This run uses the ASAP7 PDK with modified .lib files. The gates' delay, capacitance and power values were changed, so the results differ from those of the original ASAP7. The other PDK files (.lef, .gds, wire RC) are unchanged.

## config.mk

```make
export PLATFORM = asap7
export DESIGN_NAME = adder_result_fifo
export DESIGN_NICKNAME = d
export VERILOG_FILES = /design/src/rtl/adder_result_fifo.sv
export SDC_FILE = /design/constraint.sdc
export NUM_CORES = 1
export LEC_CHECK = 0
export BUFFER_PORTS_ARGS = -buffer_cell BUFx4_ASAP7_75t_R
export CORE_MARGIN = 2
export CORE_UTILIZATION = 55
export CORNER = TC
export DETAILED_ROUTE_END_ITERATION = 10
export PLACE_DENSITY = 0.76
export SLEW_MARGIN = 40
export SYNTH_ARGS = -nofsm -noshare
export SYNTH_HDL_FRONTEND = slang
export SYNTH_SLANG_ARGS = --single-unit
export TC_NLDM_LIB_FILES = /design/modified/asap7sc7p5t_AO_RVT_TT_nldm_211120.lib /design/modified/asap7sc7p5t_INVBUF_RVT_TT_nldm_220122.lib /design/modified/asap7sc7p5t_OA_RVT_TT_nldm_211120.lib /design/modified/asap7sc7p5t_SIMPLE_RVT_TT_nldm_211120.lib /design/modified/asap7sc7p5t_SEQ_RVT_TT_nldm_220123.lib
export TNS_END_PERCENT = 10
```

## constraint.sdc

```tcl
# times in ps, capacitances in fF
create_clock -name clk -period 380 [get_ports clk]
set_clock_uncertainty 10 [all_clocks]
set_input_delay 76 -clock clk [delete_from_list [all_inputs] [get_ports clk]]
set_output_delay 76 -clock clk [all_outputs]
set_load 3 [all_outputs]
```

## src/rtl/adder_result_fifo.sv

```systemverilog
// adder_result_fifo
// -----------------
// Collects the {overflow, carryout, sum} results of the 4-bit ripple adder
// into a small FIFO. A slower sink can then drain them at its own pace.
// The block also keeps a sticky overflow flag and two saturating event
// counters: one for overflow events and one for carry-out events.
//
// Ports:
//   clk          rising-edge clock
//   reset        synchronous, active-high reset
//   in_sum       adder sum, index 0 is the MSB
//   in_carryout  adder carry-out
//   in_overflow  adder signed overflow
//   in_valid     producer has a valid result
//   in_ready     FIFO can take an entry (depends on registered state only)
//   out_data     head entry {overflow, carryout, sum}, index 0 = overflow; 0 when empty
//   out_valid    FIFO non-empty
//   out_ready    sink takes the head entry
//   level        current occupancy
//   sticky_ovf   set by any accepted overflow entry
//   clear_flags  clears sticky_ovf and both counters
//   ovf_count    saturating count of accepted overflow entries
//   cout_count   saturating count of accepted carry-out entries
module adder_result_fifo #(
    parameter int WIDTH = 4,
    parameter int DEPTH = 4,
    parameter int CNT_W = 8
) (
    input  logic                         clk,
    input  logic                         reset,
    input  logic [0:WIDTH-1]             in_sum,
    input  logic                         in_carryout,
    input  logic                         in_overflow,
    input  logic                         in_valid,
    output logic                         in_ready,
    output logic [0:WIDTH+1]             out_data,
    output logic                         out_valid,
    input  logic                         out_ready,
    output logic [$clog2(DEPTH+1)-1:0]   level,
    output logic                         sticky_ovf,
    input  logic                         clear_flags,
    output logic [CNT_W-1:0]             ovf_count,
    output logic [CNT_W-1:0]             cout_count
);

    localparam int PTR_W   = (DEPTH > 1) ? $clog2(DEPTH) : 1;
    localparam int LVL_W   = $clog2(DEPTH + 1);
    localparam int ENTRY_W = WIDTH + 2;

    logic [0:ENTRY_W-1] mem_q [DEPTH];
    logic [0:ENTRY_W-1] mem_d [DEPTH];
    logic [PTR_W-1:0]   wr_ptr_q, wr_ptr_d;
    logic [PTR_W-1:0]   rd_ptr_q, rd_ptr_d;
    logic [LVL_W-1:0]   level_q, level_d;
    logic               sticky_q, sticky_d;
    logic [CNT_W-1:0]   ovf_cnt_q, ovf_cnt_d;
    logic [CNT_W-1:0]   cout_cnt_q, cout_cnt_d;

    logic push;
    logic pop;

    // A clear that coincides with a push starts the counter from zero.
    // The pushed event is still added, so it is never lost.
    function automatic logic [CNT_W-1:0] next_count(
        input logic [CNT_W-1:0] cur,
        input logic             clr,
        input logic             inc
    );
        logic [CNT_W-1:0] base;
        base = clr ? '0 : cur;
        if (inc && (base != '1)) begin
            base = base + CNT_W'(1);
        end
        return base;
    endfunction

    // The handshake flags are decoded from registered occupancy only.
    assign in_ready  = (level_q != LVL_W'(DEPTH));
    assign out_valid = (level_q != '0);
    assign out_data  = out_valid ? mem_q[rd_ptr_q] : '0;
    assign level      = level_q;
    assign sticky_ovf = sticky_q;
    assign ovf_count  = ovf_cnt_q;
    assign cout_count = cout_cnt_q;

    always_comb begin
        push = in_valid && in_ready;
        pop  = out_valid && out_ready;

        mem_d    = mem_q;
        wr_ptr_d = wr_ptr_q;
        rd_ptr_d = rd_ptr_q;
        level_d  = level_q;

        if (push) begin
            mem_d[wr_ptr_q] = {in_overflow, in_carryout, in_sum};
            // DEPTH is a power of two, so the pointer wraps naturally.
            wr_ptr_d = wr_ptr_q + PTR_W'(1);
        end
        if (pop) begin
            rd_ptr_d = rd_ptr_q + PTR_W'(1);
        end

        case ({push, pop})
            2'b10:   level_d = level_q + LVL_W'(1);
            2'b01:   level_d = level_q - LVL_W'(1);
            default: level_d = level_q;
        endcase

        sticky_d   = clear_flags ? (push && in_overflow)
                                 : (sticky_q || (push && in_overflow));
        ovf_cnt_d  = next_count(ovf_cnt_q,  clear_flags, push && in_overflow);
        cout_cnt_d = next_count(cout_cnt_q, clear_flags, push && in_carryout);
    end

    always_ff @(posedge clk) begin
        if (reset) begin
            for (int i = 0; i < DEPTH; i++) begin
                mem_q[i] <= '0;
            end
            wr_ptr_q   <= '0;
            rd_ptr_q   <= '0;
            level_q    <= '0;
            sticky_q   <= 1'b0;
            ovf_cnt_q  <= '0;
            cout_cnt_q <= '0;
        end else begin
            mem_q      <= mem_d;
            wr_ptr_q   <= wr_ptr_d;
            rd_ptr_q   <= rd_ptr_d;
            level_q    <= level_d;
            sticky_q   <= sticky_d;
            ovf_cnt_q  <= ovf_cnt_d;
            cout_cnt_q <= cout_cnt_d;
        end
    end

endmodule

```

## asap7_excerpts/config.mk

```make
# Some lines of asap7/config.mk
# A value set with ?= is a default, which the design's own settings replace.
export DONT_USE_CELLS          = *x1p*_ASAP7* *xp*_ASAP7*
export DONT_USE_CELLS          += SDF* ICG*
export PLACE_DENSITY ?= 0.60
export MIN_ROUTING_LAYER       ?= M2
export MIN_CLK_ROUTING_LAYER   ?= M4
export MAX_ROUTING_LAYER       ?= M7
```

## asap7_excerpts/tech.lef

```lef
# Some lines of asap7/lef/asap7_tech_1x_201209.lef
LAYER M1
  TYPE ROUTING ;
  DIRECTION VERTICAL ;
  PITCH 0.036 ;
  WIDTH 0.018 ;
END M1
LAYER M2
  TYPE ROUTING ;
  DIRECTION HORIZONTAL ;
  WIDTH 0.018 ;
  PITCH 0.045 0.036 ;
END M2
LAYER M3
  TYPE ROUTING ;
  DIRECTION VERTICAL ;
  PITCH 0.036 ;
  WIDTH 0.018 ;
END M3
LAYER M4
  TYPE ROUTING ;
  DIRECTION HORIZONTAL ;
  PITCH 0.048 ;
  WIDTH 0.024 ;
END M4
LAYER M5
  TYPE ROUTING ;
  DIRECTION VERTICAL ;
  PITCH 0.048 ;
  WIDTH 0.024 ;
END M5
LAYER M6
  TYPE ROUTING ;
  DIRECTION HORIZONTAL ;
  PITCH 0.064 ;
  WIDTH 0.032 ;
END M6
LAYER M7
  TYPE ROUTING ;
  DIRECTION VERTICAL ;
  PITCH 0.064 ;
  WIDTH 0.032 ;
  TYPE ROUTING ;
  DIRECTION VERTICAL ;
END M7
# Some lines of asap7/lef/asap7sc7p5t_28_R_1x_220121a.lef
SITE asap7sc7p5t
  CLASS CORE ;
  SIZE 0.054 BY 0.270 ;
END asap7sc7p5t
```

## asap7_excerpts/setRC.tcl

```tcl
# Some lines of asap7/setRC.tcl
# kohm/um and fF/um, for estimates until the routed wires are extracted.
set_layer_rc -layer M2 -resistance 4.62311E-02 -capacitance 1.84542E-01
set_layer_rc -layer M3 -resistance 3.63251E-02 -capacitance 1.53955E-01
set_layer_rc -layer M4 -resistance 2.03083E-02 -capacitance 1.89434E-01
set_layer_rc -layer M5 -resistance 1.93005E-02 -capacitance 1.71593E-01
set_layer_rc -layer M6 -resistance 1.18619E-02 -capacitance 1.76146E-01
set_layer_rc -layer M7 -resistance 1.25311E-02 -capacitance 1.47030E-01
set_wire_rc -signal -resistance 3.23151E-02 -capacitance 1.73323E-01
set_wire_rc -clock -resistance 5.13971E-02 -capacitance 1.44549E-01
```

## asap7_excerpts/modified/cells.lib

```liberty
/* modified .lib: these are not the original PDK's values */
/* Excerpt of the modified library that the flow read. Cells: for some kinds of gate, the type with
   the most instances after synthesis of run 1. It also covers part of the worst setup path after
   synthesis of run 1. Some of that path's arcs have their delay table, with only the index points
   near the path's slews and loads. Where several tables fit an arc's edges, the slowest sets its
   delay; tables that set no delay on this path are left out. The other tables are samples, cut to
   their first index points. All files have the units and conditions of the first. Other cells,
   attributes and tables are omitted. */
/* /design/modified/asap7sc7p5t_AO_RVT_TT_nldm_211120.lib (modified) */
library (asap7sc7p5t_AO_RVT_TT_nldm_211120) {
  delay_model : table_lookup;
  capacitive_load_unit (1,ff);
  leakage_power_unit : "1pW";
  time_unit : "1ps";
  voltage_unit : "1V";
  input_threshold_pct_fall : 50;
  input_threshold_pct_rise : 50;
  nom_voltage : 0.7;
  output_threshold_pct_fall : 50;
  output_threshold_pct_rise : 50;
  slew_lower_threshold_pct_fall : 10;
  slew_lower_threshold_pct_rise : 10;
  slew_upper_threshold_pct_fall : 90;
  slew_upper_threshold_pct_rise : 90;
  lu_table_template (delay_template_7x7_x1) {
    variable_1 : input_net_transition;
    variable_2 : total_output_net_capacitance;
  }
  cell (AO21x1_ASAP7_75t_R) {
    area : 0.08748;
    leakage_power () {
      value : 89.7864;
    }
    pin (Y) {
      direction : output;
      function : "(A1 * A2) + (B)";
    }
    pin (A1) {
      direction : input;
      capacitance : 0.417019;
    }
    pin (A2) {
      direction : input;
      capacitance : 0.427515;
    }
    pin (B) {
      direction : input;
      capacitance : 0.428053;
    }
  }
  cell (AO32x1_ASAP7_75t_R) {
    area : 0.11664;
    pin (Y) {
      direction : output;
      function : "(A1 * A2 * A3) + (B1 * B2)";
      timing () {
        related_pin : "B1";
        timing_sense : positive_unate;
        timing_type : combinational;
        when : "(A1 * A2 * !A3 * B2)";
        cell_fall (delay_template_7x7_x1) {
          index_1 ("5, 10");
          index_2 ("0.72, 1.44, 2.88");
          values ( \
            "27.0087, 30.2892, 35.7812", \
            "28.3646, 31.7518, 37.1494" \
          );
        }
      }
    }
    pin (A1) {
      direction : input;
      capacitance : 0.376799;
    }
    pin (A2) {
      direction : input;
      capacitance : 0.312654;
    }
    pin (A3) {
      direction : input;
      capacitance : 0.348995;
    }
    pin (B1) {
      direction : input;
      capacitance : 0.332288;
    }
    pin (B2) {
      direction : input;
      capacitance : 0.30085;
    }
  }
}
/* /design/modified/asap7sc7p5t_INVBUF_RVT_TT_nldm_220122.lib (modified) */
library (asap7sc7p5t_INVBUF_RVT_TT_nldm_211120) {
  lu_table_template (delay_template_7x7_x1) {
    variable_1 : input_net_transition;
    variable_2 : total_output_net_capacitance;
  }
  power_lut_template (power_template_7x7_x1) {
    variable_1 : input_transition_time;
    variable_2 : total_output_net_capacitance;
  }
  cell (BUFx2_ASAP7_75t_R) {
    area : 0.0729;
    leakage_power () {
      value : 83.2199;
    }
    pin (Y) {
      direction : output;
      function : "A";
    }
    pin (A) {
      direction : input;
      capacitance : 0.395366;
    }
  }
  cell (BUFx3_ASAP7_75t_R) {
    area : 0.08748;
    pin (Y) {
      direction : output;
      function : "A";
      timing () {
        related_pin : "A";
        timing_sense : positive_unate;
        timing_type : combinational;
        cell_fall (delay_template_7x7_x1) {
          index_1 ("5, 10");
          index_2 ("1.44, 2.88, 5.76");
          values ( \
            "14.4764, 16.414, 19.6841", \
            "15.9496, 17.8928, 21.1615" \
          );
        }
      }
    }
    pin (A) {
      direction : input;
      capacitance : 0.465897;
    }
  }
  cell (BUFx6f_ASAP7_75t_R) {
    area : 0.1458;
    pin (Y) {
      direction : output;
      function : "A";
      timing () {
        related_pin : "A";
        timing_sense : positive_unate;
        timing_type : combinational;
        cell_fall (delay_template_7x7_x1) {
          index_1 ("5, 10");
          index_2 ("5.76, 11.52");
          values ( \
            "15.7507, 19.0218", \
            "17.3445, 20.6221" \
          );
        }
      }
    }
    pin (A) {
      direction : input;
      capacitance : 0.890124;
    }
  }
  cell (INVx1_ASAP7_75t_R) {
    area : 0.04374;
    leakage_power () {
      value : 32.7416;
    }
    pin (Y) {
      direction : output;
      function : "!A";
      timing () {
        related_pin : "A";
        timing_sense : negative_unate;
        timing_type : combinational;
        cell_rise (delay_template_7x7_x1) {
          index_1 ("5, 10");
          index_2 ("0.72, 1.44, 2.88");
          values ( \
            "3.66079, 5.21586, 8.25502", \
            "4.61066, 6.15643, 9.17584" \
          );
        }
      }
      internal_power () {
        related_pin : "A";
        rise_power (power_template_7x7_x1) {
          index_1 ("5, 10, 20");
          index_2 ("0.72, 1.44");
          values ( \
            "0.0668668, 0.0686164", \
            "0.0639303, 0.0655809", \
            "0.0629008, 0.0639441" \
          );
        }
      }
    }
    pin (A) {
      direction : input;
      capacitance : 0.681921;
    }
  }
}
/* /design/modified/asap7sc7p5t_OA_RVT_TT_nldm_211120.lib (modified) */
library (asap7sc7p5t_OA_RVT_TT_nldm_211120) {
  lu_table_template (delay_template_7x7_x1) {
    variable_1 : input_net_transition;
    variable_2 : total_output_net_capacitance;
  }
  power_lut_template (power_template_7x7_x1) {
    variable_1 : input_transition_time;
    variable_2 : total_output_net_capacitance;
  }
  cell (OA211x2_ASAP7_75t_R) {
    area : 0.11664;
    leakage_power () {
      value : 131.51;
    }
    pin (Y) {
      direction : output;
      function : "(A1 * B * C) + (A2 * B * C)";
      timing () {
        related_pin : "A1";
        timing_sense : positive_unate;
        timing_type : combinational;
        cell_rise (delay_template_7x7_x1) {
          index_1 ("5, 10, 20");
          index_2 ("1.44, 2.88, 5.76");
          values ( \
            "15.1085, 17.513, 21.5275", \
            "15.9178, 18.3252, 22.3349", \
            "17.6953, 20.094, 24.0919" \
          );
        }
      }
      internal_power () {
        related_pin : "C";
        when : "(!A1 * A2 * B)";
        rise_power (power_template_7x7_x1) {
          index_1 ("5, 10, 20");
          index_2 ("1.44, 2.88");
          values ( \
            "0.0985235, 0.10176", \
            "0.0974916, 0.100801", \
            "0.0967567, 0.099812" \
          );
        }
      }
    }
    pin (A1) {
      direction : input;
      capacitance : 0.492973;
    }
    pin (A2) {
      direction : input;
      capacitance : 0.522077;
    }
    pin (B) {
      direction : input;
      capacitance : 0.39775;
    }
    pin (C) {
      direction : input;
      capacitance : 0.408499;
    }
  }
}
/* /design/modified/asap7sc7p5t_SIMPLE_RVT_TT_nldm_211120.lib (modified) */
library (asap7sc7p5t_SIMPLE_RVT_TT_nldm_211120) {
  lu_table_template (delay_template_7x7_x1) {
    variable_1 : input_net_transition;
    variable_2 : total_output_net_capacitance;
  }
  cell (AND3x1_ASAP7_75t_R) {
    area : 0.08748;
    leakage_power () {
      value : 97.7372;
    }
    pin (Y) {
      direction : output;
      function : "(A * B * C)";
      timing () {
        related_pin : "A";
        timing_sense : positive_unate;
        timing_type : combinational;
        cell_rise (delay_template_7x7_x1) {
          index_1 ("5, 10");
          index_2 ("0.72, 1.44, 2.88");
          values ( \
            "19.4938, 22.8602, 28.6172", \
            "20.6471, 24.0555, 29.7465" \
          );
        }
      }
    }
    pin (A) {
      direction : input;
      capacitance : 0.660526;
    }
    pin (B) {
      direction : input;
      capacitance : 0.619377;
    }
    pin (C) {
      direction : input;
      capacitance : 0.618565;
    }
  }
  cell (NAND2x1_ASAP7_75t_R) {
    area : 0.08748;
    leakage_power () {
      value : 55.6537;
    }
    pin (Y) {
      direction : output;
      function : "(!A) + (!B)";
      timing () {
        related_pin : "A";
        timing_sense : negative_unate;
        timing_type : combinational;
        cell_rise (delay_template_7x7_x1) {
          index_1 ("5, 10");
          index_2 ("0.72, 1.44, 2.88");
          values ( \
            "8.09414, 10.4062, 14.9158", \
            "9.43215, 11.8201, 16.3146" \
          );
        }
      }
    }
    pin (A) {
      direction : input;
      capacitance : 0.802048;
    }
    pin (B) {
      direction : input;
      capacitance : 0.802168;
    }
  }
  cell (NOR2x1_ASAP7_75t_R) {
    area : 0.08748;
    leakage_power () {
      value : 49.2377;
    }
    pin (Y) {
      direction : output;
      function : "(!A * !B)";
      timing () {
        related_pin : "A";
        timing_sense : negative_unate;
        timing_type : combinational;
        cell_rise (delay_template_7x7_x1) {
          index_1 ("5, 10, 20");
          index_2 ("0.72, 1.44");
          values ( \
            "7.50189, 9.76969", \
            "8.71725, 11.003", \
            "10.6469, 13.1903" \
          );
        }
      }
    }
    pin (A) {
      direction : input;
      capacitance : 1.07146;
    }
    pin (B) {
      direction : input;
      capacitance : 1.08838;
    }
  }
  cell (OR2x2_ASAP7_75t_R) {
    area : 0.08748;
    pin (Y) {
      direction : output;
      function : "(A) + (B)";
      timing () {
        related_pin : "B";
        timing_sense : positive_unate;
        timing_type : combinational;
        cell_fall (delay_template_7x7_x1) {
          index_1 ("10, 20, 40");
          index_2 ("1.44, 2.88");
          values ( \
            "20.7249, 23.6694", \
            "23.4967, 26.4416", \
            "28.6088, 31.598" \
          );
        }
      }
    }
    pin (A) {
      direction : input;
      capacitance : 0.481381;
    }
    pin (B) {
      direction : input;
      capacitance : 0.494726;
    }
  }
  cell (OR3x1_ASAP7_75t_R) {
    area : 0.08748;
    leakage_power () {
      value : 84.9564;
    }
    pin (Y) {
      direction : output;
      function : "(A) + (B) + (C)";
    }
    pin (A) {
      direction : input;
      capacitance : 0.561934;
    }
    pin (B) {
      direction : input;
      capacitance : 0.525409;
    }
    pin (C) {
      direction : input;
      capacitance : 0.525681;
    }
  }
  cell (OR4x1_ASAP7_75t_R) {
    area : 0.10206;
    pin (Y) {
      direction : output;
      function : "(A) + (B) + (C) + (D)";
      timing () {
        related_pin : "C";
        timing_sense : positive_unate;
        timing_type : combinational;
        cell_fall (delay_template_7x7_x1) {
          index_1 ("10, 20");
          index_2 ("0.72, 1.44, 2.88");
          values ( \
            "31.839, 35.3398, 41.0217", \
            "33.5776, 37.0915, 42.7579" \
          );
        }
      }
    }
    pin (A) {
      direction : input;
      capacitance : 0.566366;
    }
    pin (B) {
      direction : input;
      capacitance : 0.524262;
    }
    pin (C) {
      direction : input;
      capacitance : 0.520388;
    }
    pin (D) {
      direction : input;
      capacitance : 0.53887;
    }
  }
  cell (OR5x1_ASAP7_75t_R) {
    area : 0.11664;
    pin (Y) {
      direction : output;
      function : "(A) + (B) + (C) + (D) + (E)";
      timing () {
        related_pin : "E";
        timing_sense : positive_unate;
        timing_type : combinational;
        cell_fall (delay_template_7x7_x1) {
          index_1 ("10, 20");
          index_2 ("0.72, 1.44, 2.88");
          values ( \
            "40.0159, 43.9039, 50.1697", \
            "41.6367, 45.5292, 51.7899" \
          );
        }
      }
    }
    pin (A) {
      direction : input;
      capacitance : 0.490828;
    }
    pin (B) {
      direction : input;
      capacitance : 0.446184;
    }
    pin (C) {
      direction : input;
      capacitance : 0.444606;
    }
    pin (D) {
      direction : input;
      capacitance : 0.445204;
    }
    pin (E) {
      direction : input;
      capacitance : 0.480647;
    }
  }
  cell (XNOR2x2_ASAP7_75t_R) {
    area : 0.16038;
    leakage_power () {
      value : 267.287;
    }
    pin (Y) {
      direction : output;
      function : "(A * B) + (!A * !B)";
      timing () {
        related_pin : "A";
        timing_sense : positive_unate;
        timing_type : combinational;
        when : "B";
        cell_rise (delay_template_7x7_x1) {
          index_1 ("5, 10");
          index_2 ("1.44, 2.88, 5.76");
          values ( \
            "18.5456, 21.6754, 27.0504", \
            "19.5234, 22.6529, 28.0289" \
          );
        }
      }
    }
    pin (A) {
      direction : input;
      capacitance : 0.87539;
    }
    pin (B) {
      direction : input;
      capacitance : 0.846313;
    }
  }
}
/* /design/modified/asap7sc7p5t_SEQ_RVT_TT_nldm_220123.lib (modified) */
library (asap7sc7p5t_SEQ_RVT_TT_nldm_220123) {
  lu_table_template (delay_template_7x7) {
    variable_1 : input_net_transition;
    variable_2 : total_output_net_capacitance;
  }
  power_lut_template (passive_power_template_7x1) {
    variable_1 : input_transition_time;
  }
  cell (DFFHQNx1_ASAP7_75t_R) {
    area : 0.2916;
    leakage_power () {
      value : 238.926;
    }
    pin (QN) {
      direction : output;
      function : "IQN";
      timing () {
        related_pin : "CLK";
        timing_sense : non_unate;
        timing_type : rising_edge;
        cell_rise (delay_template_7x7) {
          index_1 ("5, 10, 20");
          index_2 ("0.72, 1.44");
          values ( \
            "33.7576, 37.2661", \
            "35.0001, 38.5126", \
            "37.3461, 40.8596" \
          );
        }
      }
    }
    pin (CLK) {
      direction : input;
      capacitance : 0.493725;
      internal_power () {
        when : "(!D * !QN)";
        fall_power (passive_power_template_7x1) {
          index_1 ("5, 10, 20");
          values ( \
            "0.321349, 0.319427, 0.316123" \
          );
        }
      }
    }
    pin (D) {
      direction : input;
      capacitance : 0.581175;
    }
    ff (IQN,IQNN) {
      clocked_on : "CLK";
      next_state : "!D";
    }
  }
}
```

The following results are with the modified .lib, not the original.
# == Word-level counts from Yosys, hierarchy flattened ==
# Index checks and enable logic that the tools add are counted.
# W data, S select, Z words.
# op_classes
add_sub_neg,6
n_lt_le_gt_ge,3
eq_ne,5
n_mux,13
bitwise,2
reduce_logical,10
# ops
operator,count
$mux W8,4
$bwmux W24,1
$mux W6,4
$add A8 B1 Y8 const B,2
$ne A8 B8 Y1 const B,2
$bmux W6 S2,1
$demux W6 S2,1
$logic_and A1 B1 Y1,7
$ge A3 B3 Y1 const B,2
$not A2 Y3,2
$pmux W3 S2,1
$add A2 B1 Y2 const B,2
$add A3 B1 Y3 const B,1
$lt A3 B1 Y1 const B,1
$ne A3 B3 Y1 const B,1
$reduce_bool A3 Y1,1
$sub A3 B1 Y3 const B,1
$eq A2 B1 Y1 const B,1
$eq A2 B2 Y1 const B,1
$reduce_bool A2 Y1,1
$logic_or A1 B1 Y1,1
$mux W1,1
# word_totals
regBits,48
input_bits,11
output_inout_bits,28
elab_cells,49

# == Logic depth before layout (Yosys ltp) ==
# Gate-level depths: netlist of run 1.
# logic_depth
depth_word,6
ltp_mapped,7
depth_no_buf,4

# == Worst setup path before layout of run 1 ==
# OpenSTA, ideal clock, no wires.
# synth_timing
kind,input -> register
from,input clear_flags
to,register cout_cnt_q[6] (netlist: cout_count[6])
setup_ps,3.5
t_arrival_ps,236.7
required_time_ps,366.5
setup_slack_ps,129.8
path_stages,6
n_path_buf,2
path_cell_list,BUFx6f -> OR5x1 -> OR2x2 -> OR4x1 -> AO32x1 -> BUFx3
# synth_via
elab_chain_cells,4
elab_cells_between_ends,5
classes_between,1 x add/sub; 1 x eq/ne; 2 x mux; 1 x reduce/logical
# synth_lines
item,line,source
"start, declared",41,"input logic clear_flags,"
$mux W8 (*),70,base = clr ? '0 : cur;
"parallel branches: the longest is 2 deep, another holds $add A8 B1 Y8",--,
$mux W8 (*),71,if (inc && (base != '1)) begin
"end signal, assigned",134,cout_cnt_q <= cout_cnt_d;
"end, declared",57,"logic [CNT_W-1:0] cout_cnt_q, cout_cnt_d;"
# Mark *: on every way between the ends.
# A chain may end at the register's enable or synchronous reset.

# == Worst setup path in the final report of run 1 ==
# layout_timing
from,register rd_ptr_q[1]
to,output out_data[5] in the netlist's numbering
# layout_via
elab_chain_cells,5
# layout_lines
item,line,source
"start, declared",53,"logic [PTR_W-1:0] rd_ptr_q, rd_ptr_d;"
"start signal, assigned",130,rd_ptr_q <= rd_ptr_d;
$not A2 Y3 (implied by the code),80,assign out_data = out_valid ? mem_q[rd_ptr_q] : '0;
$bmux W6 S2,80,
$mux W6 (implied by the code) (2 in a row),80,
$mux W6,80,
"end, declared",36,"output logic [0:WIDTH+1] out_data,"
# Every way passes these cells. The select of a mux whose other input is x is not followed.

# == Cells and area after synthesis of run 1, for the excerpt's cell types ==
# synth_cell_usage
cell,count,total_area_um2
INVx1,54,2.362
DFFHQNx1,48,13.997
OA211x2,43,5.016
AO21x1,27,2.362
BUFx2,24,1.750
NAND2x1,21,1.837
OR3x1,15,1.312
AND3x1,13,1.137
NOR2x1,11,0.962
OR2x2,8,0.700
OR5x1,7,0.816
OR4x1,5,0.510
BUFx3,2,0.175
XNOR2x2,1,0.160
BUFx6f,1,0.146
AO32x1,1,0.117
other types (12),47,5.978
all cells,328,39.337

# == Slew, load and delay along the worst setup path after synthesis of run 1 ==
# OpenSTA, ideal clock, no wires.
# synth_path_start
kind,input -> register
input_arrival_ps,76.0
# synth_path_arcs
cell,arc,edges,input_transition_ps,fanout,load_cap_fF,cell_delay_ps
BUFx6f,A -> Y,fall -> fall,0.0,10,6.32,14.5
OR5x1,E -> Y,fall -> fall,10.3,3,2.39,48.1
OR2x2,B -> Y,fall -> fall,24.2,3,2.12,26.0
OR4x1,C -> Y,fall -> fall,11.8,1,0.33,30.3
AO32x1,B1 -> Y,fall -> fall,9.8,1,0.47,27.1
BUFx3,A -> Y,fall -> fall,10.0,1,0.58,14.8
# synth_capture
t_arrival_ps,236.7
required_time_ps,366.5
setup_slack_ps,129.8

The following results are with the modified .lib, not the original.
==> summary.txt, run 1 <==
Drt
  • Routed via count: 2955
  • Total Wirelength: just under 800 um
  • Vias per cell: 7.26
  • Drc violations: 0
  • Initial DRC Count: 158
  • Antenna-violating nets left: 0
  • Wire length per cell: 1.95 um
  • 1st-pass router iterations: 3

CTS
  • Clock latency on the worst-skew pair: around 49 ps
  • H-Tree Depth: 2
  • Clock Sink Count: 48
  • Hold buffer count at CTS: 0
  • Worst-path clk slew: 42 ps
  • Post-CTS Setup Bufs: 0
  • Number of resized instances in the post-cts repair step: 0
  • Buffer cell driving the clock tree root: BUFx2
  • CTS tree: done
  • Clk buf depth: 2
  • Number of CTS-inserted buffers: 5

Critical path
  • Data required time at the worst endpoint: roughly 300 ps
  • Worst path arrival time: 225 ps
  • Critical path startpoint category: flip-flop
  • Crit path buffers/inverters: 1
  • Critical Setup Path Class: flip-flop to output pin
  • Slowest CP cell: DFFHQNx1
  • Type of element capturing the critical path: output pin
  • Maximum single-stage delay on the critical path: 98 ps
  • Maximum fanout along the worst path: 25
  • Largest delay share family, worst path: flip-flops
  • Cells traversed along the worst timing path: NAND2x1 -> OA211x2 -> OA21x2 -> BUFx4

Synthesis
  • Portion of synthesized cell area occupied by the leading cell type: 0.356
  • Top area cells in the synthesized netlist: DFFHQNx1 36%, OA211x2 13%, AO21x1 6.0%
  • Compound-cell area share of the yosys netlist: 0.302
  • Synthesized area divided by synthesized cell count: 0.120 um^2
  • Syn Std Cell Area: 39.3 um^2
  • Fraction of synthesized cell area in xor and xnor cells: 0.00408
  • Flops & latches, synth: 48
  • Ys Warns: 1
  • Post-synthesis share of cell area spent on full adders, half adders and majority gates: 0
  • Combinational family with the most area after synthesis: compound AO/OA/AOI/OAI gates
  • Simple-gate area share of the yosys netlist: 0.226
  • Distinct cell type count after synthesis: 28
  • Number of nets produced by synthesis: 339
  • Sequential area share after synthesis: 0.356
  • Cell type with the highest aggregate area in the netlist: DFFHQNx1
  • Gate Count Post-Synth: about 330

Placement
  • Count of buffers from port buffering: 38
  • HPWL after detailed placement: 555 um
  • Routability congestion estimate: 0.551

Timing
  • Actual slew at the worst max-slew pin: 140 ps
  • Max Slew Vio Count: 0
  • Final TNS setup: 0 ps
  • Final setup viols: 0
  • Achievable Freq: 3.22 GHz
  • Relative max-transition margin: 0.561
  • Unrepaired setup endpoints after global routing: false
  • Period utilization: 0.817
  • Shortest period the worst path allows: 311 ps
  • Final count of hold timing violations: 0

Cells and area
  • Antenna diodes: 0
  • Final Net Count: 357
  • Core utilization of the finished layout: 0.642
  • Area growth from synthesis to layout: 10.6%
  • Fraction of final layout cells with drive strength greater than 1: 0.337

Global route
  • Global routing usage on M3: 0.119
  • Global routing usage on M2: 0.150
  • Wire length of the first global-routing pass: 1300 um
  • Vias in the first global route: 2589
  • Total global routing overflow: 0
  • Overall track demand over capacity in global routing: 0.0636
  • Top Usage Layer GRT: M2
  • Maximum number of pins on one net before global-route repair: 36
  • M4 GRT Util: 0.0247

Floorplan
  • Starting density of the core: 0.580
  • Die outline width: between 10 and 15 um
  • Area of the core region: 67.8 um^2
  • Number of rows in the core area: 30
  • Full die area: 155 um^2
  • Die Y: 12.5 um
  • Boundary Pins: 39

Run
  • Number of max-cap violations: 0

Pwr
  • LEAKAGE: 33.5 nW
  • Max rail drop VDD: 1.46 mV
  • Power density over cell area: 4530 nW/um^2

Run status
  • Result of the run: completed

Worst hold path
  • Class of the worst hold path: primary input to flip-flop
-- layout make-up --
class                      instances  area (um^2)
timing repair buffer              38         3.88
tap                               60         1.75
sequential                        48         14.0
multi-input combinational        199         20.9
fill                             406         24.3
inverter                          54         2.36
clock buffer                       6        0.481
clock inverter                     2        0.131
-- power breakdown --
part           internal (mW)  leakage, nW  switching, mW
logic                 0.0147         22.1         0.0249
registers             0.0873         11.1        0.00657
clock network         0.0135        0.384         0.0500
-- stage by stage --
step | instances | hold slack (ps) | instance area [um^2] | power [mW] | worst slack (ps)
final | 407 | 40.1 | 43.5 | 0.197 | 69.5
after detailed placement | 399 | 41.6 | 42.9 | 0.137 | 110
after global placement | 399 | 42.0 | 42.9 | 0.137 | 113
after floorplan | 328 | 39.7 | 39.3 | 0.129 | 130
after CTS | 407 | 39.5 | 43.5 | 0.198 | 71.9
after global routing | 407 | 36.4 | 43.5 | 0.205 | 59.6
-- worst reg2reg max path, stage delays in order, from the launching register on --
cell	delay (ps)
DFFHQNx1	66
AND2x2	34
AO21x1	38
OR4x1	38
AO32x1	29
-- synthesized netlist by cell type --
library cell and number:
INVx1 54, OR3x1 15, BUFx2 24, AO31x2 2, BUFx6f 1, NOR3x1 4, AND2x2 3, AND4x1 3
AOI221x1 2, OA21x2 14, AOI211x1 3, BUFx3 2, NAND3x1 1, AO21x1 27, OR4x1 5, AND5x1 2
OR5x1 7, OR2x2 8, OA211x2 43, AOI22x1 1, DFFHQNx1 48, XNOR2x2 1, OAI21x1 7, AOI21x1 5
AO32x1 1, NOR2x1 11, NAND2x1 21, AND3x1 13
-- layout by cell type, fill, tap and decap left out, drive strengths merged, types with 2 or more instances in the layout --
cell	n
OR5	7
AND5	2
OR3	15
NOR3	4
OR4	5
AOI211	3
DFFHQN	48
AND2	3
OA21	14
AO31	2
AND3	13
AOI21	5
NAND2	21
BUF	44
AND4	3
AOI221	2
OA211	43
INV	56
OAI21	7
NOR2	11
OR2	8
AO21	27
-- flip-flops by register name, summed over array words and instances, names as in the netlist --
| register | flops |
|---|---|
| rd_ptr_q | 2 |
| ovf_count | 8 |
| sticky_ovf | 1 |
| wr_ptr_q | 2 |
| level | 3 |
| mem_q | 24 |
| cout_count | 8 |
-- cells by family after synthesis --
logic type                after synthesis
and+or+nand+nor                        93
buffers and inverters                  81
AOI/OAI and AO/OA                     105
DFF                                    48
xor gates and xnor gates                1
-- final timing paths --
check	start	to	slack, ps	depth (start not counted)
worst max-delay path	rd_ptr_q[1]	out_data[5]	69	4
worst min-delay path	in_sum[3]	mem_q[12]	40	2
worst max register to register	level[0]	cout_count[6]	163	4
worst min register to register	sticky_ovf	sticky_ovf	40	2
-- layer usage --
metal | wire [um] | vias up | part of all wire
M6 | 0 | 0 | 0
M2 | 317 | 1596 | 0.40
M4 | 86 | 21 | 0.11
M3 | 375 | 164 | 0.47
M7 | 0 | - | 0
M1 | - | 1174 | -
M5 | 14 | 0 | 0.018
No activity file was read; power rests on OpenSTA's default activity.
==> run 2: changes to the inputs <==
--- a/config.mk
+++ b/config.mk
@@ -5,9 +5,10 @@
 export SDC_FILE = /design/constraint.sdc
 export NUM_CORES = 1
 export LEC_CHECK = 0
+export ABC_AREA = 1
 export BUFFER_PORTS_ARGS = -buffer_cell BUFx4_ASAP7_75t_R
 export CORE_MARGIN = 2
-export CORE_UTILIZATION = 55
+export CORE_UTILIZATION = 53
 export CORNER = TC
 export DETAILED_ROUTE_END_ITERATION = 10
 export PLACE_DENSITY = 0.76
==> constraint.sdc (replaced) <==
# times in ps, capacitances in fF
create_clock -name clk -period 270 [get_ports clk]
set_clock_uncertainty 10 [all_clocks]
set_input_delay 54 -clock clk [delete_from_list [all_inputs] [get_ports clk]]
set_output_delay 54 -clock clk [all_outputs]
set_load 3 [all_outputs]
The following results are with the modified .lib, not the original.
==> run 2 against run 1 <==
Sequential power rose by 47%. Final cell count up 13%. Clock power is 45% higher. Critical path depth up 2. Synthesized area up 11%. Synthesized cell count increased by 12%. Design area is 10% higher. Total power grew 71%. Global-route usage decreased by 1.0 points. Highest routed layer unchanged. Critical endpoint unchanged. Wire length is 12% lower. Non-clock buffer count rose by 6. Count of clock-buffer cells in the layout fell by 1.
==> summary.txt, run 2 <==
Run status
  • Result of the run: completed

Cells and area
  • Fill cell instance count of the final layout: 443
  • Max reg flops: 24
  • Leading cell type in the layout, fill and taps excluded: INVx1
  • Final Net Count: 404
  • Top register by number of flip-flops: mem_q
  • Antenna diodes: 0
  • Fraction of final layout cells with drive strength greater than 1: 0.213
  • Leading cell types in the layout, fill and taps excluded: 77 x INVx1, 62 x OAI21x1, 48 x DFFHQNx1
  • Area growth from synthesis to layout: 10.1%
  • Area of all sequential standard cells: 14.0 um^2
  • Area of combinational cells with multiple inputs: 23.5 um^2

Timing
  • Shortest period the worst path allows: 261 ps
  • Max Slew Vio Count: 0
  • Achievable Freq: 3.83 GHz
  • Final count of hold timing violations: 0
  • Final TNS setup: 0 ps
  • Relative max-transition margin: 0.657
  • Period utilization: 0.967
  • Final setup viols: 0
  • Actual slew at the worst max-slew pin: approximately 110 ps
  • Unrepaired setup endpoints after global routing: false

Synthesis
  • Distinct cell type count after synthesis: 24
  • Synthesized area divided by synthesized cell count: ~0.12 um^2
  • Portion of synthesized cell area occupied by the leading cell type: 0.321
  • Number of nets produced by synthesis: roughly 380
  • Flops & latches, synth: 48
  • Top area cells in the synthesized netlist: DFFHQNx1 32%, OAI21x1 17%, NAND2x1 9.2%
  • Gate Count Post-Synth: 366
  • Top cell types by occurrence after synthesis: 77 x INVx1, 62 x OAI21x1, 48 x DFFHQNx1
  • Async set or reset register ratio after synthesis: 0
  • Primary flip-flop cell chosen by synthesis mapping: DFFHQNx1
  • Syn Std Cell Area: roughly 44 um^2
  • Sequential area share after synthesis: 0.321
  • Cell with the most instances after synthesis: INVx1
  • Ys Warns: 1
  • Cell type with the highest aggregate area in the netlist: DFFHQNx1

Global route
  • Vias in the first global route: 2656
  • Total global routing overflow: 0
  • Maximum number of pins on one net before global-route repair: 27
  • Overall track demand over capacity in global routing: 0.0532
  • Wire length of the first global-routing pass: 1200 um

Pwr
  • Power density over cell area: around 7000 nW/um^2
  • Max rail drop VDD: 2.62 mV
  • LEAKAGE: 32.3 nW
  • Total Power Consumption: 336 uW

Critical path
  • Type of element capturing the critical path: output pin
  • Critical path startpoint category: flip-flop
  • Worst path arrival time: 197 ps
  • Maximum fanout along the worst path: 26
  • Critical Setup Path Class: flip-flop to output pin
  • Data required time at the worst endpoint: 206 ps

Run
  • Number of max-cap violations: 0

Drt
  • Vias per cell: between 6 and 7
  • Routed via count: 2839
  • Highest signal layer in the routed design: M5
  • M2 wire length: 286 um
  • Antenna-violating nets left: 0
  • Routed wl M3: around 340 um
  • Drc violations: 0
  • Total Wirelength: roughly 700 um
  • 1st-pass router iterations: 3
  • Initial DRC Count: 23
  • Routed wire length on M4: roughly 54 um
  • Wire length per cell: 1.52 um

Placement
  • Routability congestion estimate: 0.539
  • Count of buffers from port buffering: 38
  • HPWL after detailed placement: roughly 550 um

Floorplan
  • Die outline width: 13.1 um
  • Die Y: 13.1 um
  • Number of rows in the core area: 32
  • Boundary Pins: 39
  • Starting density of the core: 0.562
  • Area of the core region: 77.4 um^2
  • Full die area: 171 um^2

CTS
  • Buffer cell driving the clock tree root: BUFx2
  • H-Tree Depth: 2
  • Clock latency on the worst-skew pair: 49 ps
  • Worst-path clk slew: 43 ps
  • Clk buf depth: 2
  • Clock Sink Count: 48
  • CTS tree: done
  • Number of CTS-inserted buffers: 5

Worst hold path
  • Class of the worst hold path: primary input to flip-flop
## run 2: per-layer routing
layer / global-route usage / vias up
M3: 0.105 / 104
M6: 0 / 0
M1: - / 1193
M4: 0.0182 / 25
M2: 0.123 / 1517
M5: 0.0116 / 0
M7: 0 / -
## run 2: final timing paths
check	from	end	slack (ps)	cells past startpoint
worst max-delay path	rd_ptr_q[1]	out_data[5]	9	6
worst min-delay path	reset	cout_count[7]	6	2
worst max register to register	level[0]	mem_q[1]	58	4
worst min register to register	mem_q[13]	mem_q[13]	26	1
## run 2: area by class of cell
type,instances,area share
sequential,48,0.292
clock inverter,3,0.00547
clock buffer,5,0.00760
tap,64,0.0389
inverter,79,0.0727
timing repair buffer,44,0.0943
multi-input combinational,215,0.489
## run 2: cells by family after synthesis
family | after synthesis | synth area share
AOI/OAI and AO/OA | 113 | 0.300
xor gates and xnor gates | 4 | 0.0147
and+or+nand+nor | 98 | 0.223
buffers and inverters | 103 | 0.141
DFF | 48 | 0.321
## run 2: stage by stage
stage | hold slack [ps] | cell area [um^2] | util | setup WS (ps) | std cells
after global routing | 3.39 | 48.0 | 0.619 | 1.07 | 458
after floorplan | 27.1 | 43.6 | - | 74.6 | 366
after global placement | 28.0 | 47.1 | 0.608 | 41.9 | 448
final | 6.01 | 48.0 | 0.619 | 8.89 | 458
after CTS | 5.00 | 47.8 | 0.617 | 5.32 | 456
after detailed placement | 28.4 | 47.1 | 0.608 | 38.0 | 448
## run 2: repair_timing
item,in CTS,in global routing
resized for setup,1,0
setup buffers,0,2
pin swaps,0,0
gates cloned,0,0
setup endpoints to repair,7,6
hold buffers,0,0
## run 2: worst max-delay path, stage by stage, from the launching register on
cell	delay (ps)
DFFHQNx1	40
BUFx3	34
NAND2x1	11
OA211x2	21
OAI21x1	8
INVx1	4
BUFx4	23
## run 2: power breakdown
part	switching, mW	internal (mW)
Combinational	0.0750	0.0313
Clock	0.0766	0.0156
Sequential	0.0115	0.126
Total	0.163	0.173
==> run 3: changes to the inputs <==
==> constraint.sdc (replaced) <==
# times in ps, capacitances in fF
create_clock -name clk -period 270 [get_ports clk]
set_clock_uncertainty 10 [all_clocks]
set_input_delay 54 -clock clk [delete_from_list [all_inputs] [get_ports clk]]
set_output_delay 54 -clock clk [all_outputs]
set_load 10 [all_outputs]
The following results are with the modified .lib, not the original.
==> run 3 against run 2 <==
Global-route usage is 0.064 points lower. Wire length is 0.43% higher. Final cell count grew 0.87%. Critical path type unchanged. Highest routed layer unchanged. Sequential share of layout area decreased by 0.23 points.
==> summary.txt, run 3 (synthesis gave the netlist of run 2 again) <==
Timing
  • Actual slew at the worst max-slew pin: about 110 ps
  • Relative max-transition margin: 0.662
  • Final setup viols: 0
  • Period utilization: 0.954
  • Max Slew Vio Count: 0
  • Shortest period the worst path allows: 258 ps
  • Final TNS setup: 0 ps
  • Final count of hold timing violations: 0
  • Unrepaired setup endpoints after global routing: false
  • Achievable Freq: a little under 4 GHz

Placement
  • HPWL after detailed placement: between 500 and 600 um
  • Count of buffers from port buffering: 38
  • DP Area: between 40 and 50 um^2
  • Routability congestion estimate: 0.530

Drt
  • 1st-pass router iterations: 4
  • Total Wirelength: around 700 um
  • Antenna-violating nets left: 0
  • Initial DRC Count: 32
  • Highest signal layer in the routed design: M5
  • Routed wire length on M4: 48 um
  • Routed wl M3: 333 um
  • Vias per cell: around 6.1
  • Wire length per cell: 1.52 um
  • Drc violations: 0
  • Routed via count: ~2800
  • M2 wire length: about 300 um

CTS
  • Buffer cell driving the clock tree root: BUFx2
  • Number of CTS-inserted buffers: 5
  • Clk buf depth: 2
  • H-Tree Depth: 2
  • Clock latency on the worst-skew pair: 50 ps
  • Worst-path clk slew: 43 ps
  • Clock Sink Count: 48
  • CTS tree: done

Worst hold path
  • Cell depth of the worst min-delay path: 2
  • Class of the worst hold path: primary input to flip-flop

Run status
  • Result of the run: completed

Global route
  • Vias in the first global route: 2598
  • Maximum number of pins on one net before global-route repair: 27
  • Wire length of the first global-routing pass: 1170 um
  • Total global routing overflow: 0
  • Overall track demand over capacity in global routing: 0.0526

Cells and area
  • Max reg flops: 24
  • Final Net Count: just over 400
  • Leading cell type in the layout, fill and taps excluded: INVx1
  • Top register by number of flip-flops: mem_q
  • Leading cell types in the layout, fill and taps excluded: 77 x INVx1, 62 x OAI21x1, 47 x DFFHQNx1
  • Area of all placed cells without fillers: approximately 48 um^2
  • Antenna diodes: 0
  • Fraction of final layout cells with drive strength greater than 1: 0.224
  • Area growth from synthesis to layout: 11.1%

Floorplan
  • Starting density of the core: 0.562
  • Die Y: 13.1 um
  • Area of the core region: about 77 um^2
  • Boundary Pins: 39
  • Full die area: between 150 and 200 um^2
  • Number of rows in the core area: 32
  • Die outline width: 13.1 um

Critical path
  • Worst Reg-to-Reg Cells: 5
  • Worst path arrival time: around 190 ps
  • Reg-to-reg slack, setup: 47 ps
  • Critical Setup Path Class: flip-flop to output pin
  • Data required time at the worst endpoint: 206 ps
  • Type of element capturing the critical path: output pin
  • Maximum fanout along the worst path: 7
  • Critical path startpoint category: flip-flop

Pwr
  • Proportion of power drawn by flip-flops and latches: 0.377
  • Max rail drop VDD: 2.41 mV
  • Power density over cell area: 7550 nW/um^2
  • Switch share: 0.514
  • LEAKAGE: 32.8 nW
  • Total Power Consumption: 365 uW
  • Clock network fraction of total power: 0.254
  • Switching power: roughly 190 uW
  • Total internal power: 178 uW
  • Part of the total power dissipated in combinational logic: 0.369

Run
  • Number of max-cap violations: 0
run 3: critical path: stages (launching register included):
cell and delay, ps:
DFFHQNx1 52, NAND2x2 18, INVx1 9, NAND2x2 20, OAI21x1 10, INVx1 4, BUFx4 27
run 3: layout make-up:
class                   count  area, um^2
clock inverters             3       0.277
inverters                  79        3.48
flip-flops and latches     48        14.0
well taps                  64        1.87
repair buffers             48        4.93
multi-input cells         215        23.5
clock buffers               5       0.365
fillers                   443        29.1
run 3: stage by stage:
step	hold slack (ps)	utilization	setup slack, ps	cells
6_report	6.50	0.625	12.4	462
5_1_grt	4.06	0.625	1.47	462
4_1_cts	5.28	0.617	0.448	456
3_5_place_dp	28.3	0.608	36.6	448
3_3_place_gp	28.0	0.608	39.5	448
2_1_floorplan	27.1	-	35.7	366
run 3: worst paths after layout:
path | startpoint | endpoint
setup / recovery | level[1] | out_data[5]
hold / removal | reset | cout_count[7]
setup reg to reg | level[1] | mem_q[1]
hold reg to reg | mem_q[19] | mem_q[19]
run 3: power by group through the flow:
| stage | registers, mW | logic (mW) | clock network, mW |
|---|---|---|---|
| 3_3_place_gp | 0.144 | 0.127 | 0 |
| 2_1_floorplan | 0.140 | 0.117 | 0 |
| 6_report | 0.138 | 0.135 | 0.0929 |
| 3_5_place_dp | 0.144 | 0.128 | 0 |
| 5_1_grt | 0.139 | 0.142 | 0.101 |
| 4_1_cts | 0.139 | 0.129 | 0.0958 |
run 3: per-layer routing:
| layer | vias up | track usage |
|---|---|---|
| M6 | 0 | 0 |
| M1 | 1201 | - |
| M7 | - | 0 |
| M2 | 1484 | 0.116 |
| M5 | 0 | 0.0172 |
| M3 | 85 | 0.104 |
| M4 | 28 | 0.0168 |
run 3: timing repair:
| item | CTS | global route |
|---|---|---|
| gates resized for setup | 1 | 4 |
| setup buffers | 0 | 6 |
| pin swaps | 0 | 1 |
| hold buffers | 0 | 0 |
| setup endpoints to repair | 7 | 7 |
